$ cat src/rtl/udp_rx_unpack.sv
// udp_rx_unpack
//   Receive-side GMII UDP/IPv4/Ethernet unpacker. Strips preamble/SFD, the
//   Ethernet, IPv4 and UDP headers, filters on local MAC/IP/port/protocol and
//   streams the UDP payload to the application with sof/eof strobes and a
//   one-cycle per-packet status pulse.
//
//   Optional feature macro: FCS_CHECK_EN
//     defined   - CRC-32 residue check over dest MAC .. last FCS byte gates pkt_ok
//     undefined - FCS bytes are absorbed unchecked
//
//   Ports:
//     clk, rst            125 MHz GMII rx clock, synchronous active-high reset
//     local_mac_addr      accepted destination MAC (broadcast too if ACCEPT_BCAST)
//     local_ip_addr       accepted destination IPv4 address
//     local_port          accepted UDP destination port
//     prot_type           accepted IPv4 protocol field
//     rx_dv, rxd, rx_er   GMII receive interface
//     app_rx_en/dat       registered payload byte stream
//     app_rx_sof/eof      first / last payload byte markers
//     pkt_done, pkt_ok    end-of-packet pulse and its status
//     rmt_ip_addr/port    source IP / UDP port of the last accepted packet
//     rx_busy             receiver not in IDLE
//     drop_cnt            saturating count of header-rejected frames
module udp_rx_unpack #(
   parameter int unsigned ACCEPT_BCAST = 1,
   parameter int unsigned DROP_CNT_W   = 16
) (
   input  logic                  clk,
   input  logic                  rst,
   input  logic [47:0]           local_mac_addr,
   input  logic [31:0]           local_ip_addr,
   input  logic [15:0]           local_port,
   input  logic [7:0]            prot_type,
   input  logic                  rx_dv,
   input  logic [7:0]            rxd,
   input  logic                  rx_er,
   output logic                  app_rx_en,
   output logic [7:0]            app_rx_dat,
   output logic                  app_rx_sof,
   output logic                  app_rx_eof,
   output logic                  pkt_done,
   output logic                  pkt_ok,
   output logic [31:0]           rmt_ip_addr,
   output logic [15:0]           rmt_port,
   output logic                  rx_busy,
   output logic [DROP_CNT_W-1:0] drop_cnt
);

   localparam logic [2:0] S_WAIT_IDLE = 3'd0;
   localparam logic [2:0] S_IDLE      = 3'd1;
   localparam logic [2:0] S_PREAMBLE  = 3'd2;
   localparam logic [2:0] S_MAC_HDR   = 3'd3;
   localparam logic [2:0] S_IP_HDR    = 3'd4;
   localparam logic [2:0] S_UDP_HDR   = 3'd5;
   localparam logic [2:0] S_PAYLOAD   = 3'd6;
   localparam logic [2:0] S_TAIL      = 3'd7;

   logic [2:0]            state_q, state_d;
   logic [4:0]            byte_cnt_q, byte_cnt_d;
   logic [15:0]           pay_cnt_q, pay_cnt_d;
   logic [7:0]            len_hi_q, len_hi_d;
   logic                  ucast_ok_q, ucast_ok_d;
   logic                  bcast_ok_q, bcast_ok_d;
   logic                  zero_len_q, zero_len_d;
   logic                  first_q, first_d;
   logic                  err_pend_q, err_pend_d;
   logic [31:0]           ip_sh_q, ip_sh_d;
   logic [15:0]           port_sh_q, port_sh_d;
   logic                  app_rx_en_q, app_rx_en_d;
   logic [7:0]            app_rx_dat_q, app_rx_dat_d;
   logic                  app_rx_sof_q, app_rx_sof_d;
   logic                  app_rx_eof_q, app_rx_eof_d;
   logic                  pkt_done_q, pkt_done_d;
   logic                  pkt_ok_q, pkt_ok_d;
   logic [31:0]           rmt_ip_addr_q, rmt_ip_addr_d;
   logic [15:0]           rmt_port_q, rmt_port_d;
   logic                  rx_busy_q, rx_busy_d;
   logic [DROP_CNT_W-1:0] drop_cnt_q, drop_cnt_d;

   logic                  hdr_drop;
   logic                  crc_ok;
   logic                  uc_now, bc_now;
   logic [7:0]            mac_byte, ip_byte;
   logic [15:0]           udp_len;

`ifdef FCS_CHECK_EN
   logic [31:0]           crc_q, crc_d;

   // Reflected CRC-32, one byte, LSB first.
   function automatic logic [31:0] crc_next(input logic [31:0] c, input logic [7:0] d);
      logic [31:0] r;
      r = c ^ {24'd0, d};
      for (int unsigned i = 0; i < 8; i++) begin
         r = r[0] ? ((r >> 1) ^ 32'hEDB88320) : (r >> 1);
      end
      return r;
   endfunction

   assign crc_ok = (crc_q == 32'hDEBB20E3);
`else
   assign crc_ok = 1'b1;
`endif

   always_comb begin
      mac_byte = 8'h00;
      case (byte_cnt_q[2:0])
         3'd0:    mac_byte = local_mac_addr[47:40];
         3'd1:    mac_byte = local_mac_addr[39:32];
         3'd2:    mac_byte = local_mac_addr[31:24];
         3'd3:    mac_byte = local_mac_addr[23:16];
         3'd4:    mac_byte = local_mac_addr[15:8];
         3'd5:    mac_byte = local_mac_addr[7:0];
         default: mac_byte = 8'h00;
      endcase
      ip_byte = 8'h00;
      case (byte_cnt_q)
         5'd16:   ip_byte = local_ip_addr[31:24];
         5'd17:   ip_byte = local_ip_addr[23:16];
         5'd18:   ip_byte = local_ip_addr[15:8];
         5'd19:   ip_byte = local_ip_addr[7:0];
         default: ip_byte = 8'h00;
      endcase
   end

   assign udp_len = {len_hi_q, rxd};
   // Unicast and broadcast matches are tracked separately so a frame is only
   // rejected once neither interpretation of the dest MAC can still succeed.
   assign uc_now  = ucast_ok_q && (rxd == mac_byte);
   assign bc_now  = bcast_ok_q && (rxd == 8'hFF);

   always_comb begin
      state_d       = state_q;
      byte_cnt_d    = byte_cnt_q;
      pay_cnt_d     = pay_cnt_q;
      len_hi_d      = len_hi_q;
      ucast_ok_d    = ucast_ok_q;
      bcast_ok_d    = bcast_ok_q;
      zero_len_d    = zero_len_q;
      first_d       = first_q;
      err_pend_d    = err_pend_q;
      ip_sh_d       = ip_sh_q;
      port_sh_d     = port_sh_q;
      app_rx_en_d   = 1'b0;
      app_rx_dat_d  = app_rx_dat_q;
      app_rx_sof_d  = 1'b0;
      app_rx_eof_d  = 1'b0;
      pkt_done_d    = 1'b0;
      pkt_ok_d      = 1'b0;
      rmt_ip_addr_d = rmt_ip_addr_q;
      rmt_port_d    = rmt_port_q;
      drop_cnt_d    = drop_cnt_q;
      hdr_drop      = 1'b0;
`ifdef FCS_CHECK_EN
      crc_d         = crc_q;
`endif

      case (state_q)
         S_WAIT_IDLE: begin
            if (!rx_dv) begin
               state_d = S_IDLE;
               // Deferred failure report for a frame aborted by rx_er.
               if (err_pend_q) begin
                  pkt_done_d = 1'b1;
                  err_pend_d = 1'b0;
               end
            end
         end
         S_IDLE: begin
            if (rx_dv) begin
               if (rxd == 8'h55) state_d = S_PREAMBLE;
               else              hdr_drop = 1'b1;
            end
         end
         S_PREAMBLE: begin
            if (rx_dv && !rx_er && rxd == 8'h55) begin
               state_d = S_PREAMBLE;
            end else if (rx_dv && !rx_er && rxd == 8'hD5) begin
               state_d    = S_MAC_HDR;
               byte_cnt_d = '0;
               ucast_ok_d = 1'b1;
               bcast_ok_d = (ACCEPT_BCAST != 0);
`ifdef FCS_CHECK_EN
               crc_d      = '1;
`endif
            end else begin
               hdr_drop = 1'b1;
            end
         end
         S_MAC_HDR: begin
            if (!rx_dv || rx_er) begin
               hdr_drop = 1'b1;
            end else begin
`ifdef FCS_CHECK_EN
               crc_d = crc_next(crc_q, rxd);
`endif
               byte_cnt_d = byte_cnt_q + 5'd1;
               if (byte_cnt_q < 5'd6) begin
                  ucast_ok_d = uc_now;
                  bcast_ok_d = bc_now;
                  if (!(uc_now || bc_now)) hdr_drop = 1'b1;
               end
               if (byte_cnt_q == 5'd12 && rxd != 8'h08) hdr_drop = 1'b1;
               if (byte_cnt_q == 5'd13) begin
                  if (rxd != 8'h00) hdr_drop = 1'b1;
                  state_d    = S_IP_HDR;
                  byte_cnt_d = '0;
               end
            end
         end
         S_IP_HDR: begin
            if (!rx_dv || rx_er) begin
               hdr_drop = 1'b1;
            end else begin
`ifdef FCS_CHECK_EN
               crc_d = crc_next(crc_q, rxd);
`endif
               byte_cnt_d = byte_cnt_q + 5'd1;
               if (byte_cnt_q == 5'd0 && rxd != 8'h45)     hdr_drop = 1'b1;
               if (byte_cnt_q == 5'd9 && rxd != prot_type) hdr_drop = 1'b1;
               if (byte_cnt_q >= 5'd12 && byte_cnt_q <= 5'd15) ip_sh_d = {ip_sh_q[23:0], rxd};
               if (byte_cnt_q >= 5'd16 && rxd != ip_byte)  hdr_drop = 1'b1;
               if (byte_cnt_q == 5'd19) begin
                  state_d    = S_UDP_HDR;
                  byte_cnt_d = '0;
               end
            end
         end
         S_UDP_HDR: begin
            if (!rx_dv || rx_er) begin
               hdr_drop = 1'b1;
            end else begin
`ifdef FCS_CHECK_EN
               crc_d = crc_next(crc_q, rxd);
`endif
               byte_cnt_d = byte_cnt_q + 5'd1;
               case (byte_cnt_q)
                  5'd0, 5'd1: port_sh_d = {port_sh_q[7:0], rxd};
                  5'd2: if (rxd != local_port[15:8]) hdr_drop = 1'b1;
                  5'd3: if (rxd != local_port[7:0])  hdr_drop = 1'b1;
                  5'd4: len_hi_d = rxd;
                  5'd5: begin
                     if (udp_len < 16'd8) hdr_drop = 1'b1;
                     pay_cnt_d  = udp_len - 16'd8;
                     zero_len_d = (udp_len == 16'd8);
                  end
                  5'd7: begin
                     // Source address/port only become visible once the whole
                     // header has been accepted.
                     rmt_ip_addr_d = ip_sh_q;
                     rmt_port_d    = port_sh_q;
                     first_d       = 1'b1;
                     state_d       = zero_len_q ? S_TAIL : S_PAYLOAD;
                  end
                  default: ;
               endcase
            end
         end
         S_PAYLOAD: begin
            if (!rx_dv) begin
               pkt_done_d = 1'b1;
               state_d    = S_IDLE;
            end else if (rx_er) begin
               err_pend_d = 1'b1;
               state_d    = S_WAIT_IDLE;
            end else begin
`ifdef FCS_CHECK_EN
               crc_d = crc_next(crc_q, rxd);
`endif
               app_rx_en_d  = 1'b1;
               app_rx_dat_d = rxd;
               app_rx_sof_d = first_q;
               first_d      = 1'b0;
               pay_cnt_d    = pay_cnt_q - 16'd1;
               if (pay_cnt_q == 16'd1) begin
                  app_rx_eof_d = 1'b1;
                  state_d      = S_TAIL;
               end
            end
         end
         S_TAIL: begin
            if (!rx_dv) begin
               pkt_done_d = 1'b1;
               pkt_ok_d   = crc_ok;
               state_d    = S_IDLE;
            end else if (rx_er) begin
               err_pend_d = 1'b1;
               state_d    = S_WAIT_IDLE;
            end else begin
`ifdef FCS_CHECK_EN
               crc_d = crc_next(crc_q, rxd);
`endif
            end
         end
         default: state_d = S_WAIT_IDLE;
      endcase

      if (hdr_drop) begin
         state_d = S_WAIT_IDLE;
         if (!(&drop_cnt_q)) drop_cnt_d = drop_cnt_q + DROP_CNT_W'(1);
      end

      rx_busy_d = (state_d != S_IDLE);
   end

   always_ff @(posedge clk) begin
      if (rst) begin
         state_q       <= S_WAIT_IDLE;
         byte_cnt_q    <= '0;
         pay_cnt_q     <= '0;
         len_hi_q      <= '0;
         ucast_ok_q    <= 1'b0;
         bcast_ok_q    <= 1'b0;
         zero_len_q    <= 1'b0;
         first_q       <= 1'b0;
         err_pend_q    <= 1'b0;
         ip_sh_q       <= '0;
         port_sh_q     <= '0;
         app_rx_en_q   <= 1'b0;
         app_rx_dat_q  <= '0;
         app_rx_sof_q  <= 1'b0;
         app_rx_eof_q  <= 1'b0;
         pkt_done_q    <= 1'b0;
         pkt_ok_q      <= 1'b0;
         rmt_ip_addr_q <= '0;
         rmt_port_q    <= '0;
         rx_busy_q     <= 1'b0;
         drop_cnt_q    <= '0;
`ifdef FCS_CHECK_EN
         crc_q         <= '1;
`endif
      end else begin
         state_q       <= state_d;
         byte_cnt_q    <= byte_cnt_d;
         pay_cnt_q     <= pay_cnt_d;
         len_hi_q      <= len_hi_d;
         ucast_ok_q    <= ucast_ok_d;
         bcast_ok_q    <= bcast_ok_d;
         zero_len_q    <= zero_len_d;
         first_q       <= first_d;
         err_pend_q    <= err_pend_d;
         ip_sh_q       <= ip_sh_d;
         port_sh_q     <= port_sh_d;
         app_rx_en_q   <= app_rx_en_d;
         app_rx_dat_q  <= app_rx_dat_d;
         app_rx_sof_q  <= app_rx_sof_d;
         app_rx_eof_q  <= app_rx_eof_d;
         pkt_done_q    <= pkt_done_d;
         pkt_ok_q      <= pkt_ok_d;
         rmt_ip_addr_q <= rmt_ip_addr_d;
         rmt_port_q    <= rmt_port_d;
         rx_busy_q     <= rx_busy_d;
         drop_cnt_q    <= drop_cnt_d;
`ifdef FCS_CHECK_EN
         crc_q         <= crc_d;
`endif
      end
   end

   assign app_rx_en   = app_rx_en_q;
   assign app_rx_dat  = app_rx_dat_q;
   assign app_rx_sof  = app_rx_sof_q;
   assign app_rx_eof  = app_rx_eof_q;
   assign pkt_done    = pkt_done_q;
   assign pkt_ok      = pkt_ok_q;
   assign rmt_ip_addr = rmt_ip_addr_q;
   assign rmt_port    = rmt_port_q;
   assign rx_busy     = rx_busy_q;
   assign drop_cnt    = drop_cnt_q;

endmodule

$ cat config.mk
export PLATFORM = ihp-sg13g2
export DESIGN_NAME = udp_rx_unpack
export DESIGN_NICKNAME = d
export VERILOG_FILES = /design/src/rtl/udp_rx_unpack.sv
export SDC_FILE = /design/constraint.sdc
export NUM_CORES = 1
export LEC_CHECK = 0
export BUFFER_PORTS_ARGS = -buffer_cell sg13g2_buf_2
export CORE_MARGIN = 20
export CORE_UTILIZATION = 50
export CTS_CLUSTER_SIZE = 6
export DETAILED_ROUTE_END_ITERATION = 12
export GPL_TIMING_DRIVEN = 1
export PLACE_DENSITY = 0.74
export REMOVE_ABC_BUFFERS = 1
export SYNTH_ARGS = -nofsm -noshare
export SYNTH_HDL_FRONTEND = slang
export SYNTH_SLANG_ARGS = --single-unit
$ cat constraint.sdc
create_clock -name clk -period 2 [get_ports clk]
set_input_delay 0.4 -clock clk [delete_from_list [all_inputs] [get_ports clk]]
set_output_delay 0.4 -clock clk [all_outputs]
set_load 0.01 [all_outputs]
After elaboration in Yosys (flattened, before gate mapping)

Cells that the tools add are included.

Flip-flop bits (word level): 163
Latch bits: 0
Bits in writable memories: 0
Bits in read-only memories: 0
Input bits: 116
Output and inout port bits: 78
Logic and storage cells: 204
Memories kept: 0

Add/subtract/negate cells: 4
Multiply operators: 0
Div/mod/pow operators: 0
Order comparisons: 5
Eq/ne operators: 51
Shift-type cells: 0
Mux-type cells: 77
Bitwise gates (word level): 6
Reductions and logical operators: 40

Operators by type and width:

| cell                                                        | count |
|---|---|
| 2-to-1 mux 16 bit                                           | 4 |
| 2-to-1 mux 3 bit                                            | 17 |
| one-hot mux 8 bit (6 select lines)                          | 1 |
| 2-to-1 mux 1 bit                                            | 37 |
| 2-to-1 mux 5 bit                                            | 7 |
| inequality test 8 bit                                       | 4 |
| one-hot mux 16 bit (2 select lines)                         | 1 |
| one-hot mux 8 bit (4 select lines)                          | 1 |
| one-hot mux 3 bit (8 select lines)                          | 1 |
| inequality test 2 bit, second input constant                | 11 |
| equality test 5 bit, second input constant                  | 4 |
| one-hot mux 5 bit (4 select lines)                          | 1 |
| equality test 3 bit, second input constant                  | 6 |
| AND reduction 3 bit                                         | 6 |
| adder 16 x 1 -> 16 bit, second input constant               | 1 |
| equality test 16 x 1 -> 1 bit, second input constant        | 1 |
| equality test 16 x 4 -> 1 bit, second input constant        | 1 |
| equality test 8 bit, second input constant                  | 2 |
| less-than comparator 16 x 4 -> 1 bit, second input constant | 1 |
| AND reduction 16 bit                                        | 1 |
| subtractor 16 x 1 -> 16 bit, second input constant          | 1 |
| subtractor 16 x 4 -> 16 bit, second input constant          | 1 |
| equality test 5 x 3 -> 1 bit, second input constant         | 3 |
| equality test 5 x 4 -> 1 bit, second input constant         | 3 |
| other kinds (34)                                            | 67 |

Longest topological paths before layout

Gate-level depths: netlist of the first run.

Depth after elaboration: 14
Gate-level depth with buffers: 13
Gate-level depth less buffers: 8

Worst setup path after synthesis of the first run

Ideal clock, no wire load.

Path kind: input to register
Start: input rxd[1]
End: register drop_cnt_q[10], in the netlist drop_cnt[10]
Setup time: 0.121 ns
Arrival time: 1.694 ns
Required time: 1.879 ns
Slack: 0.185 ns
Stages: 11
Path buffers: 3
Cell sequence: buf_4 > or4_1 > nor3_2 > a21oi_1 > a221oi_1 > or2_1 > a21o_1 > buf_2 > buf_4 > nand4_1 > nand4_1

Longest elaborated chain between the ends: 11
Elaborated cells between the ends (all ways): 42
Classes of those cells: 1 x order compare; 10 x eq/ne; 20 x mux; 11 x reduce/logical

RTL lines:

| item                                                                         | line | RTL |
|---|---|---|
| start, declared                                                              | 35   | `input logic [7:0] rxd,` |
| branches (longest 9 deep; another with less-than comparator 16 x 4 -> 1 bit) | n/a  |  |
| one-hot mux 1 bit (5 select lines) (*)                                       | 157  | `case (state_q)` |
| AND reduction 2 bit (no line) (*)                                            | n/a  |  |
| end signal, assigned                                                         | 352  | `drop_cnt_q <= drop_cnt_d;` |
| end, declared                                                                | 78   | `logic [DROP_CNT_W-1:0] drop_cnt_q, drop_cnt_d;` |

Every way passes the cells marked *.
A chain may end at the register's enable or synchronous reset.

Final worst setup path of the first run

Start: register byte_cnt_q[2]
End: register drop_cnt_q[13], in the netlist drop_cnt[13]

Longest elaborated chain between the ends: 13
Elaborated cells between the ends (all ways): 43
Classes of those cells: 2 x order compare; 17 x eq/ne; 15 x mux; 9 x reduce/logical

RTL lines:

| item                                              | line | RTL |
|---|---|---|
| start, declared                                   | 59   | `logic [4:0] byte_cnt_q, byte_cnt_d;` |
| start signal, assigned                            | 333  | `byte_cnt_q <= byte_cnt_d;` |
| equality test 3 bit, or another cell as far along | 106  | `case (byte_cnt_q[2:0])` |
| one-hot mux 8 bit (6 select lines)                | 106  |  |
| equality test 8 bit                               | 128  | `assign uc_now = ucast_ok_q && (rxd == mac_byte);` |
| logical AND 1 bit                                 | 128  |  |
| logical OR 1 bit                                  | 200  | `if (!(uc_now \|\| bc_now)) hdr_drop = 1'b1;` |
| 2-to-1 mux 1 bit                                  | 200  |  |
| 2-to-1 mux 1 bit                                  | 197  | `if (byte_cnt_q < 5'd6) begin` |
| 2-to-1 mux 1 bit                                  | 202  | `if (byte_cnt_q == 5'd12 && rxd != 8'h08) hdr_drop = 1'b1;` |
| 2-to-1 mux 1 bit                                  | 204  | `if (rxd != 8'h00) hdr_drop = 1'b1;` |
| 2-to-1 mux 1 bit                                  | 203  | `if (byte_cnt_q == 5'd13) begin` |
| 2-to-1 mux 1 bit                                  | 190  | `if (!rx_dv \|\| rx_er) begin` |
| one-hot mux 1 bit (5 select lines) (*)            | 157  |  |
| AND reduction 2 bit (no line) (*)                 | n/a  |  |

Mark *: on every way between the ends. The rest lies on a longest branch, timed or not.

==> results of run 1 <==
power breakdown:
part	internal [mW]	switching, mW
registers	4.43	0.0106
logic	0.168	0.229
clock network	2.37	1.08
layout by cell type (no fill, tap or decap), types with 5 or more instances in the layout:
| master | n |
|---|---|
| nand2_1 | 258 |
| buf_2 | 226 |
| tiehi | 163 |
| dfrbpq_1 | 162 |
| a21oi_1 | 154 |
| buf_1 | 125 |
| o21ai_1 | 69 |
| nor2_1 | 68 |
| nand4_1 | 43 |
| buf_8 | 40 |
| inv_1 | 31 |
| nor3_1 | 30 |
| nand3_1 | 29 |
| nor2b_1 | 28 |
| nand2b_1 | 22 |
| a22oi_1 | 22 |
| xor2_1 | 21 |
| nor4_1 | 18 |
| mux2_1 | 17 |
| buf_16 | 16 |
| and2_1 | 15 |
| a221oi_1 | 13 |
| buf_4 | 13 |
| nand3b_1 | 12 |
| xnor2_1 | 12 |
| or2_1 | 10 |
| mux4_1 | 9 |
| or4_1 | 8 |
| a21o_1 | 8 |
| and3_1 | 6 |
| or3_1 | 5 |
worst paths after layout:
kind                 startpoint           end
setup reg to reg  byte_cnt_q[2]  drop_cnt[13]
hold / removal              rst   len_hi_q[1]
setup / recovery  byte_cnt_q[2]  drop_cnt[13]
hold reg to reg         first_q    app_rx_sof
cells in the mapped netlist:
library cell	count
nor3_2	4
nor2b_2	1
buf_2	14
nand4_1	43
or2_1	11
xnor2_1	12
xor2_1	21
nor4_2	4
inv_1	29
buf_1	70
and3_2	1
nand3_1	29
a21o_1	9
nor2b_1	28
a22oi_1	22
nor3_1	30
a221oi_1	13
nand2b_1	22
a21oi_2	3
and2_1	15
o21ai_1	69
and3_1	6
buf_4	18
and4_1	4
mux2_1	17
mux4_1	9
nor2_1	69
nor4_1	18
or3_1	5
dfrbpq_1	163
nand3b_1	12
tiehi	1
nand2_1	258
buf_8	6
or4_1	8
a21oi_1	154
layer usage:
layer	part of all wire (%)	up-vias
Metal1	-	5071
Metal2	51	4413
Metal3	45	310
Metal4	4.0	4
Metal5	0.083	-
state kept, by name, indices dropped and copies added (netlist names), 3 cells and up:
name,cells
pay_cnt_q,16
state_q,3
byte_cnt_q,5
port_sh_q,16
drop_cnt,16
rmt_ip_addr,32
ip_sh_q,32
rmt_port,16
len_hi_q,8
app_rx_dat,8
area by class of cell:
| type | count | share of cell area (%) |
|---|---|---|
| repair buffers | 371 | 14.5 |
| clock buffers | 49 | 6.59 |
| flip-flops and latches | 163 | 35.0 |
| inverters | 29 | 0.700 |
| tie cells | 163 | 5.18 |
| multi-input cells | 897 | 37.9 |
| clock inverters | 3 | 0.0716 |
what timing repair did:
action | 4_1_cts | 5_1_grt
pin swaps | 0 | 6
endpoints found under the setup margin | 2 | 19
gates resized for setup | 1 | 17
setup buffers | 0 | 4
through the flow:
step,TNS (ns),worst slack [ns]
after detailed placement,-0.622,-0.0717
after global placement,0,0.00431
final,0,0.121
after global routing,0,0.00240
after floorplan,-27.23,-0.356
after CTS,0,0.0459
cell families (layout without fill, tap and decap cells):
| group | after synthesis | in the layout | share of synthesized area (%) |
|---|---|---|---|
| flops | 163 | 163 | 44.8 |
| buf+inv | 137 | 452 | 6.70 |
| xor+xnor | 33 | 33 | 2.69 |
| compound gates | 270 | 270 | 14.6 |
| mux | 26 | 26 | 3.65 |
| other cells | 1 | 163 | 0.0407 |
| simple gates | 568 | 568 | 27.5 |
==> summary.md, run 1 <==
| Metric | Value |
|---|---|
| Maximum buffer depth of the clock tree | 3 |
| Grt total ovfl | 0 |
| Max cap viols | 0 |
| Antenna viol nets, final | 0 |
| Max_slew headroom | 85.5% |
| Worst Hold Depth | 2 |
| Final Util | 65.3% |
| GRT Metal2 Usage | between 20% and 30% |
| Post-DP HPWL | 33.8 mm |
| Drt via density | 5.85 |
| WL Metal3 | 19.0 mm |
| Htree depth | 5 |
| Fill count | 1797 |
| Largest net degree at the start of global routing | 17 |
| Fin cells | about 1700 |
| Area of the multi-input gates | 8650 um^2 |
| Status | finished, violations left |
| CTS Buf Count | 49 |
| Failing checks | max-fanout violations |
| Startpoint types | register |
| Cell area after layout | about 23000 um^2 |
| Share of the synthesized area in the top cell type | about 45% |
| # port buffers | 193 |
| Final worst-path cycle share | 94.0% |
| Die Width | roughly 230 um |
| Antenna violations before repair | 0 |
| Register-to-Register Path Depth | 12 |
| GRT busiest layer | Metal2 |
| Post-synthesis register bit count | around 160 |
| Share of layout cells above drive strength 1 | 18.7% |
| Total power | 8.29 mW |
| Req. time, crit path | 2.24 ns |
| Initial DRC Count | 526 |
| Layout Nets | 1790 |
| CTS tree | done |
| Placed cells | 1619 |
| Layout area overhead | 27.9% |
| Pwr dens | 363 nW/um^2 |
| Clock Latency Late Sink | 0.37 ns |
| Cts hold-fix bufs | 0 |
| Hold Path Class | in2reg |
| Unrepaired setup endpoints after global routing | no |
| Ranking of synthesized cells by area | dfrbpq_1 45%, nand2_1 11%, a21oi_1 7.8% |
| Total I/O pin count | 194 |
| Count of different cell masters after synthesis | 36 |
| First-pass GRT wire length | 65.0 mm |
| Die height | 229 um |
| Post-layout min period | 1.88 ns |
| Top fanout value on the critical path | 8 |
| Sink Count | 163 |
| Drt total wl | 42.3 mm |
| Final hold slack | 0.233 ns |
| Sequential Area | 7990 um^2 |
| Cells after Synth | approximately 1200 |
| DRT Pass-1 Iters | 6 |
| Worst path top cell family by delay | simple AND/OR/NAND/NOR gates |
| Final Slew Violations | 0 |
| Wl on Metal2 | between 20 and 25 mm |
| Final setup fails | 0 |
| Synth area leader | dfrbpq_1 |
| Buf/Inv on CP | 4 |
| Vias in the first global route | 9773 |
| Fin. Hold Viols | 0 |
| YS warnings | 1 |
| Via Count | ~9800 |
| Sequential element share of the synthesized area | 44.8% |
| Metal4 wire len | 1.70 mm |
| Initial Utilization | 51.0% |
| CP Cell Sequence | buf_8 > buf_8 > buf_1 > mux4_1 > a22oi_1 > xor2_1 > and3_1 > and4_2 > a21oi_2 > buf_1 > nor4_1 > nor4_1 |
| Antenna fix cells | 0 |
| GRT Util Overall | 10.6% |
| Setup slack, reg-to-reg | 0.12 ns |
| Placer Congestion | roughly 0.62 |
| Pleak | slightly below 900 nW |
| Pins over their fanout limit | 1 |
| Layout Skew | 0.0145 ns |
| Max Fclk | 532 MHz |
| Mean Syn Cell Area | 14.9 um^2 |
| Crit path max-delay cell type | dfrbpq_1 |
| CP Depth | 12 |
| Root buffer cell | buf_8 |
| Synthesized area | 17800 um^2 |
| Crit. End Element | register |
| Core box area | 34900 um^2 |
| Max IR drop VDD | 10.1 mV |
| Crit-path max cell delay | 0.23 ns |
| Metal3 usage | ~17% |
| Worst Path Arrival | 2.12 ns |
| # rows | 49 |
| GR Util Metal4 | 0% |
| Clk slew on worst S/H paths | 0.03 ns |
| Post-DR wirelength/cell | 25.3 um |
| Die Area | approximately 52000 um^2 |
| N_taps | 0 |
| Placed cell areas | about 21000 um^2 |
| Worst-Margin Slew | 0.364 ns |
| DRC | 0 |
| Crit Path Category | reg2reg |
No activity file was read; power rests on OpenSTA's default activity.
==> inputs of run 2 (changes only) <==
- REMOVE_ABC_BUFFERS: 1 -> not set
==> run 2 against run 1 <==
The flow still finishes with violations (max-fanout violations). Highest routed layer unchanged. Design area grew 0.47%. Critical endpoint is now drop_cnt[4]. Hold slack gained 0.062 ns. Worst setup slack lost 0.052 ns. First-iteration DRC count grew 6.7%. Utilization grew 0.31 points. Critical path depth grew 1. Register-to-register slack lost 0.05 ns. Sequential power is essentially flat. Largest cell class unchanged. Power grew 0.22%. Global-route usage grew 0.29 points. Sequential share of layout area shrank 0.16 points.
==> summary.md, run 2 (synthesis gave the netlist of run 1 again) <==
| Metric | Value |
|---|---|
| Max IR drop VDD | around 8.4 mV |
| CTS tree | done |
| # port buffers | slightly below 200 |
| Fin. Hold Viols | 0 |
| R2r startpoint | byte_cnt_q[2] |
| Int Power | 6.97 mW |
| Comb pwr share | 4.7% |
| Setup slack, reg-to-reg | a little under 0.07 ns |
| Hold Path Class | reg2reg |
| Pwr dens | roughly 360 nW/um^2 |
| Die Area | between 50000 and 60000 um^2 |
| Sequential Power Share | 53.5% |
| Most common cell after layout, fill and taps aside | nand2_1 |
| Vias in the first global route | 9831 |
| Pins over their fanout limit | 1 |
| Layout Nets | 1791 |
| Fin cells | 1676 |
| Total I/O pin count | roughly 190 |
| Drt total wl | 43.1 mm |
| Grt total ovfl | 0 |
| Sw frac | 16.1% |
| Antenna viol nets, final | 0 |
| Post-DR wirelength/cell | 25.7 um |
| Die height | 229 um |
| Max_slew headroom | 87.6% |
| Clock power frac | 41.9% |
| Placer Congestion | 0.662 |
| Max Fclk | 518 MHz |
| Post-layout min period | 1.93 ns |
| Crit. End Element | register |
| Worst Path Arrival | 2.15 ns |
| Share of layout cells above drive strength 1 | 18.3% |
| Setup TNS | 0 ns |
| Initial Utilization | 51.0% |
| Htree depth | 5 |
| Crit Path Category | reg2reg |
| Largest net degree at the start of global routing | 17 |
| Initial DRC Count | 561 |
| Setup crit end | drop_cnt[4] |
| DRC | 0 |
| Layout area overhead | 28.5% |
| Root buffer cell | buf_8 |
| Drt via density | 5.92 |
| Final Slew Violations | 0 |
| Worst-Margin Slew | 0.312 ns |
| Status | finished, violations left |
| Commonest cells after routing, fill and taps aside | 258 x nand2_1, 216 x buf_2, 163 x tiehi |
| GRT Util Overall | 10.9% |
| Max cap viols | 0 |
| Req. time, crit path | approximately 2.2 ns |
| # rows | 49 |
| DRT Pass-1 Iters | 4 |
| CP startpoint | byte_cnt_q[2] |
| Antenna violations before repair | 0 |
| Pleak | 879 nW |
| CTS Buf Count | 49 |
| Cts hold-fix bufs | 0 |
| Total power | around 8.3 mW |
| Layout Skew | approximately 0.0074 ns |
| Placed cells | 1622 |
| First-pass GRT wire length | 66.6 mm |
| Clock Latency Late Sink | 0.37 ns |
| Maximum buffer depth of the clock tree | 3 |
| Antenna fix cells | 0 |
| N_taps | 0 |
| Register-to-Register Path Depth | 13 |
| Post-DP HPWL | approximately 34 mm |
| Core box area | 34900 um^2 |
| Final worst-path cycle share | 96.5% |
| Die Width | roughly 230 um |
| Startpoint types | register |
| Via Count | 9916 |
| Switching pwr | 1.34 mW |
| Clk slew on worst S/H paths | 0.03 ns |
| Final setup fails | 0 |
| Top fanout value on the critical path | 8 |
| Unrepaired setup endpoints after global routing | yes |
| Sink Count | 163 |
| RR Endpoint | drop_cnt[4] |
| Failing checks | max-fanout violations |
## run 2: worst min path at each step
| stage | slack (ns) | endpoint | depth (start not counted) | startpoint |
|---|---|---|---|---|
| detailed placement | 0.29 | rmt_port[8] | 2 | port_sh_q[8] |
| global placement | 0.28 | rmt_port[8] | 2 | port_sh_q[8] |
| CTS | 0.28 | rmt_ip_addr[2] | 2 | ip_sh_q[2] |
| floorplan | 0.26 | app_rx_sof | 1 | first_q |
| global route | 0.30 | rmt_ip_addr[2] | 2 | ip_sh_q[2] |
| finish | 0.30 | rmt_ip_addr[19] | 2 | rmt_ip_addr[19] |
## run 2: layout make-up
cell class,instances,area [um^2]
clock buffers,49,1500
multi-input cells,897,8650
inverters,29,158
fillers,1804,12000
flip-flops and latches,163,7990
clock inverters,3,16.3
tie cells,163,1180
repair buffers,372,3430
## run 2: power groups by stage
stage	registers [mW]	logic, mW	clock network (mW)
floorplan	4.48	0.217	0
global placement	4.48	0.367	0
detailed placement	4.48	0.374	0
CTS	4.44	0.376	3.52
global route	4.44	0.426	3.68
finish	4.44	0.387	3.48
## run 2: critical path: stages, from the launching register on
cell      delay, ns
dfrbpq_1       0.20
buf_4          0.14
buf_1          0.11
mux2_1         0.17
a221oi_1       0.14
a21o_1         0.13
xnor2_1        0.09
nor4_2         0.12
buf_2          0.13
a21oi_2        0.08
buf_1          0.10
buf_4          0.10
o21ai_1        0.13
nand4_1        0.14
## run 2: stage by stage
step / setup slack, ns / instance area (um^2) / util [%] / hold slack (ns)
2_1_floorplan: 0.185 / 19000 / - / 0.255
3_3_place_gp: 0.0323 / 21300 / 61.1 / 0.282
3_5_place_dp: -0.0158 / 21300 / 61.1 / 0.286
4_1_cts: 0.0147 / 22900 / 65.4 / 0.281
5_1_grt: -0.00298 / 22900 / 65.6 / 0.303
6_report: 0.0693 / 22900 / 65.6 / 0.295
## run 2: repair_timing
item / CTS / global route
gates resized for setup: 0 / 13
pin swaps: 1 / 3
setup endpoints to repair: 1 / 18
setup buffers: 0 / 2
## run 2: per-layer routing
layer / vias up / track usage [%] / wire [um] / part of all wire, %
Metal4: 3 / 0.236 / 1890 / 4.4
Metal5: - / 0 / 17 / 0.039
Metal2: 4501 / 28.7 / 23100 / 53
Metal1: 5073 / - / - / -
Metal3: 339 / 16.1 / 18200 / 42
==> inputs of run 3 (changes only) <==
- CELL_PAD_IN_SITES_DETAIL_PLACEMENT: not set -> 0
- CELL_PAD_IN_SITES_GLOBAL_PLACEMENT: not set -> 1
- CORE_UTILIZATION: 50 -> 45
- PLACE_DENSITY: 0.74 -> 0.84
==> run 3 against run 2 <==
The flow still finishes with violations (max-fanout violations). Die area increased by 9.1%. Critical path depth decreased by 1. Hold slack got worse by 0.028 ns. Power decreased by 0.11%. Final cell count increased by 0.72%. Non-clock buffer count increased by 12. Combinational power increased by 2%. Clock power about the same. Design area increased by 0.14%. Sequential power about the same. Global-route usage decreased by 0.85 points. Register-to-register slack improved by 0.03 ns. Critical endpoint is now drop_cnt[14]. Largest power group unchanged.
==> summary.md, run 3 (synthesis gave the netlist of run 1 again) <==
| Metric | Value |
|---|---|
| Maximum buffer depth of the clock tree | 3 |
| N_taps | 0 |
| Grt total ovfl | 0 |
| Pleak | about 1100 nW |
| Share of layout cells above drive strength 1 | 18.5% |
| Antenna violations before repair | 0 |
| Worst Path Arrival | 2.12 ns |
| Worst-Margin Slew | around 0.36 ns |
| Most frequent CP cell | buf_2 |
| Initial DRC Count | approximately 560 |
| Crit path max-delay cell type | dfrbpq_1 |
| Antenna fix cells | 0 |
| Drt total wl | 44.1 mm |
| Crit Path Category | reg2reg |
| Post-DP HPWL | 35.6 mm |
| Placed cell areas | between 20000 and 25000 um^2 |
| Pwr dens | about 360 nW/um^2 |
| Layout Nets | 1803 |
| Layout Skew | 0.0106 ns |
| Post-layout min period | 1.90 ns |
| Sink Count | 163 |
| Final setup fails | 0 |
| Final Slew Violations | 0 |
| Most common cell after layout, fill and taps aside | nand2_1 |
| Setup TNS | 0 ns |
| Hold Path Class | reg2reg |
| Drt via density | about 5.8 |
| Req. time, crit path | roughly 2.2 ns |
| Final hold slack | around 0.27 ns |
| Antenna viol nets, final | 0 |
| Worst path top cell family by delay | simple AND/OR/NAND/NOR gates |
| Htree depth | 5 |
| Top fanout value on the critical path | 8 |
| Final worst-path cycle share | 94.8% |
| CTS Buf Count | between 40 and 50 |
| Crit. End Element | register |
| Buf/Inv on CP | 4 |
| Total I/O pin count | 194 |
| Largest net degree at the start of global routing | 17 |
| Max IR drop VDD | about 12 mV |
| Max_slew headroom | between 80 and 90% |
| Crit-path max cell delay | 0.24 ns |
| Vias in the first global route | between 10000 and 15000 |
| Die height | around 240 um |
| Status | finished, violations left |
| Via Count | 9834 |
| # rows | 51 |
| CP Cell Sequence | buf_2 > buf_2 > nor2_1 > nand2_1 > o21ai_1 > nand3_1 > nand4_1 > buf_2 > and2_2 > buf_1 > nor4_1 > nor4_1 |
| CTS tree | done |
| Clk slew on worst S/H paths | 0.03 ns |
| Root buffer cell | buf_8 |
| GRT Util Overall | 10.0% |
| Pins over their fanout limit | 1 |
| # port buffers | 193 |
| Final Util | 59.9% |
| Cell area after layout | 23000 um^2 |
| Core box area | about 38000 um^2 |
| Die Area | ~57000 um^2 |
| Fin. Hold Viols | 0 |
| Startpoint types | register |
| DRT Pass-1 Iters | 5 |
| Max Fclk | between 500 and 600 MHz |
| Layout area overhead | 28.7% |
| Die Width | 239 um |
| Failing checks | max-fanout violations |
| Placer Congestion | between 0.6 and 0.7 |
| DRC | 0 |
| Fin cells | 1688 |
| Post-DR wirelength/cell | 26.1 um |
| Clock Latency Late Sink | ~0.37 ns |
| Max cap viols | 0 |
| Initial Utilization | 46.6% |
| First-pass GRT wire length | 67.7 mm |
| Commonest cells after routing, fill and taps aside | 258 x nand2_1, 222 x buf_2, 163 x tiehi |
| Unrepaired setup endpoints after global routing | no |
| Placed cells | roughly 1600 |
## run 3: worst paths after layout
path / startpoint / slack (ns) / cells after the start / to
max: byte_cnt_q[2] / 0.10 / 12 / drop_cnt[14]
min: first_q / 0.27 / 1 / app_rx_sof
max reg2reg: byte_cnt_q[2] / 0.10 / 12 / drop_cnt[14]
min reg2reg: first_q / 0.27 / 1 / app_rx_sof
## run 3: power breakdown
| group | total [mW] | switching [mW] | internal [mW] |
|---|---|---|---|
| registers | 4.44 | 0.00987 | 4.43 |
| clock network | 3.47 | 1.09 | 2.37 |
| logic | 0.395 | 0.224 | 0.170 |
| total | 8.30 | 1.33 | 6.98 |
## run 3: metrics by stage
| stage | power (mW) | worst slack (ns) |
|---|---|---|
| 6_report | 8.30 | 0.104 |
| 5_1_grt | 8.51 | 0.0111 |
| 4_1_cts | 8.32 | 0.00207 |
| 3_5_place_dp | 4.86 | -0.164 |
| 3_3_place_gp | 4.86 | -0.0150 |
| 2_1_floorplan | 4.69 | 0.185 |
## run 3: layer usage
metal | part of all wire (%) | track usage [%] | routed length [um]
Metal2 | 53 | 25.5 | 23400
Metal3 | 43 | 15.3 | 18900
Metal4 | 4.2 | 0.536 | 1850
Metal5 | 0 | 0 | 0
## run 3: repair_timing
item                                    4_1_cts  5_1_grt
pin swaps                                     0        1
resized for setup                             3       15
gates cloned                                  0        0
setup buffers                                 0        4
endpoints found under the setup margin       24       23
hold buffers                                  0        0
## run 3: final cells by class
cell class | instances | area [um^2]
Timing Repair Buffer | 384 | 3430
Clock inverter | 3 | 16.3
Inverter | 29 | 161
Multi-Input combinational cell | 897 | 8670
Sequential cell | 163 | 7990
Fill cell | 2147 | 15400
Tie cell | 163 | 1180
Clock buffer | 49 | 1500
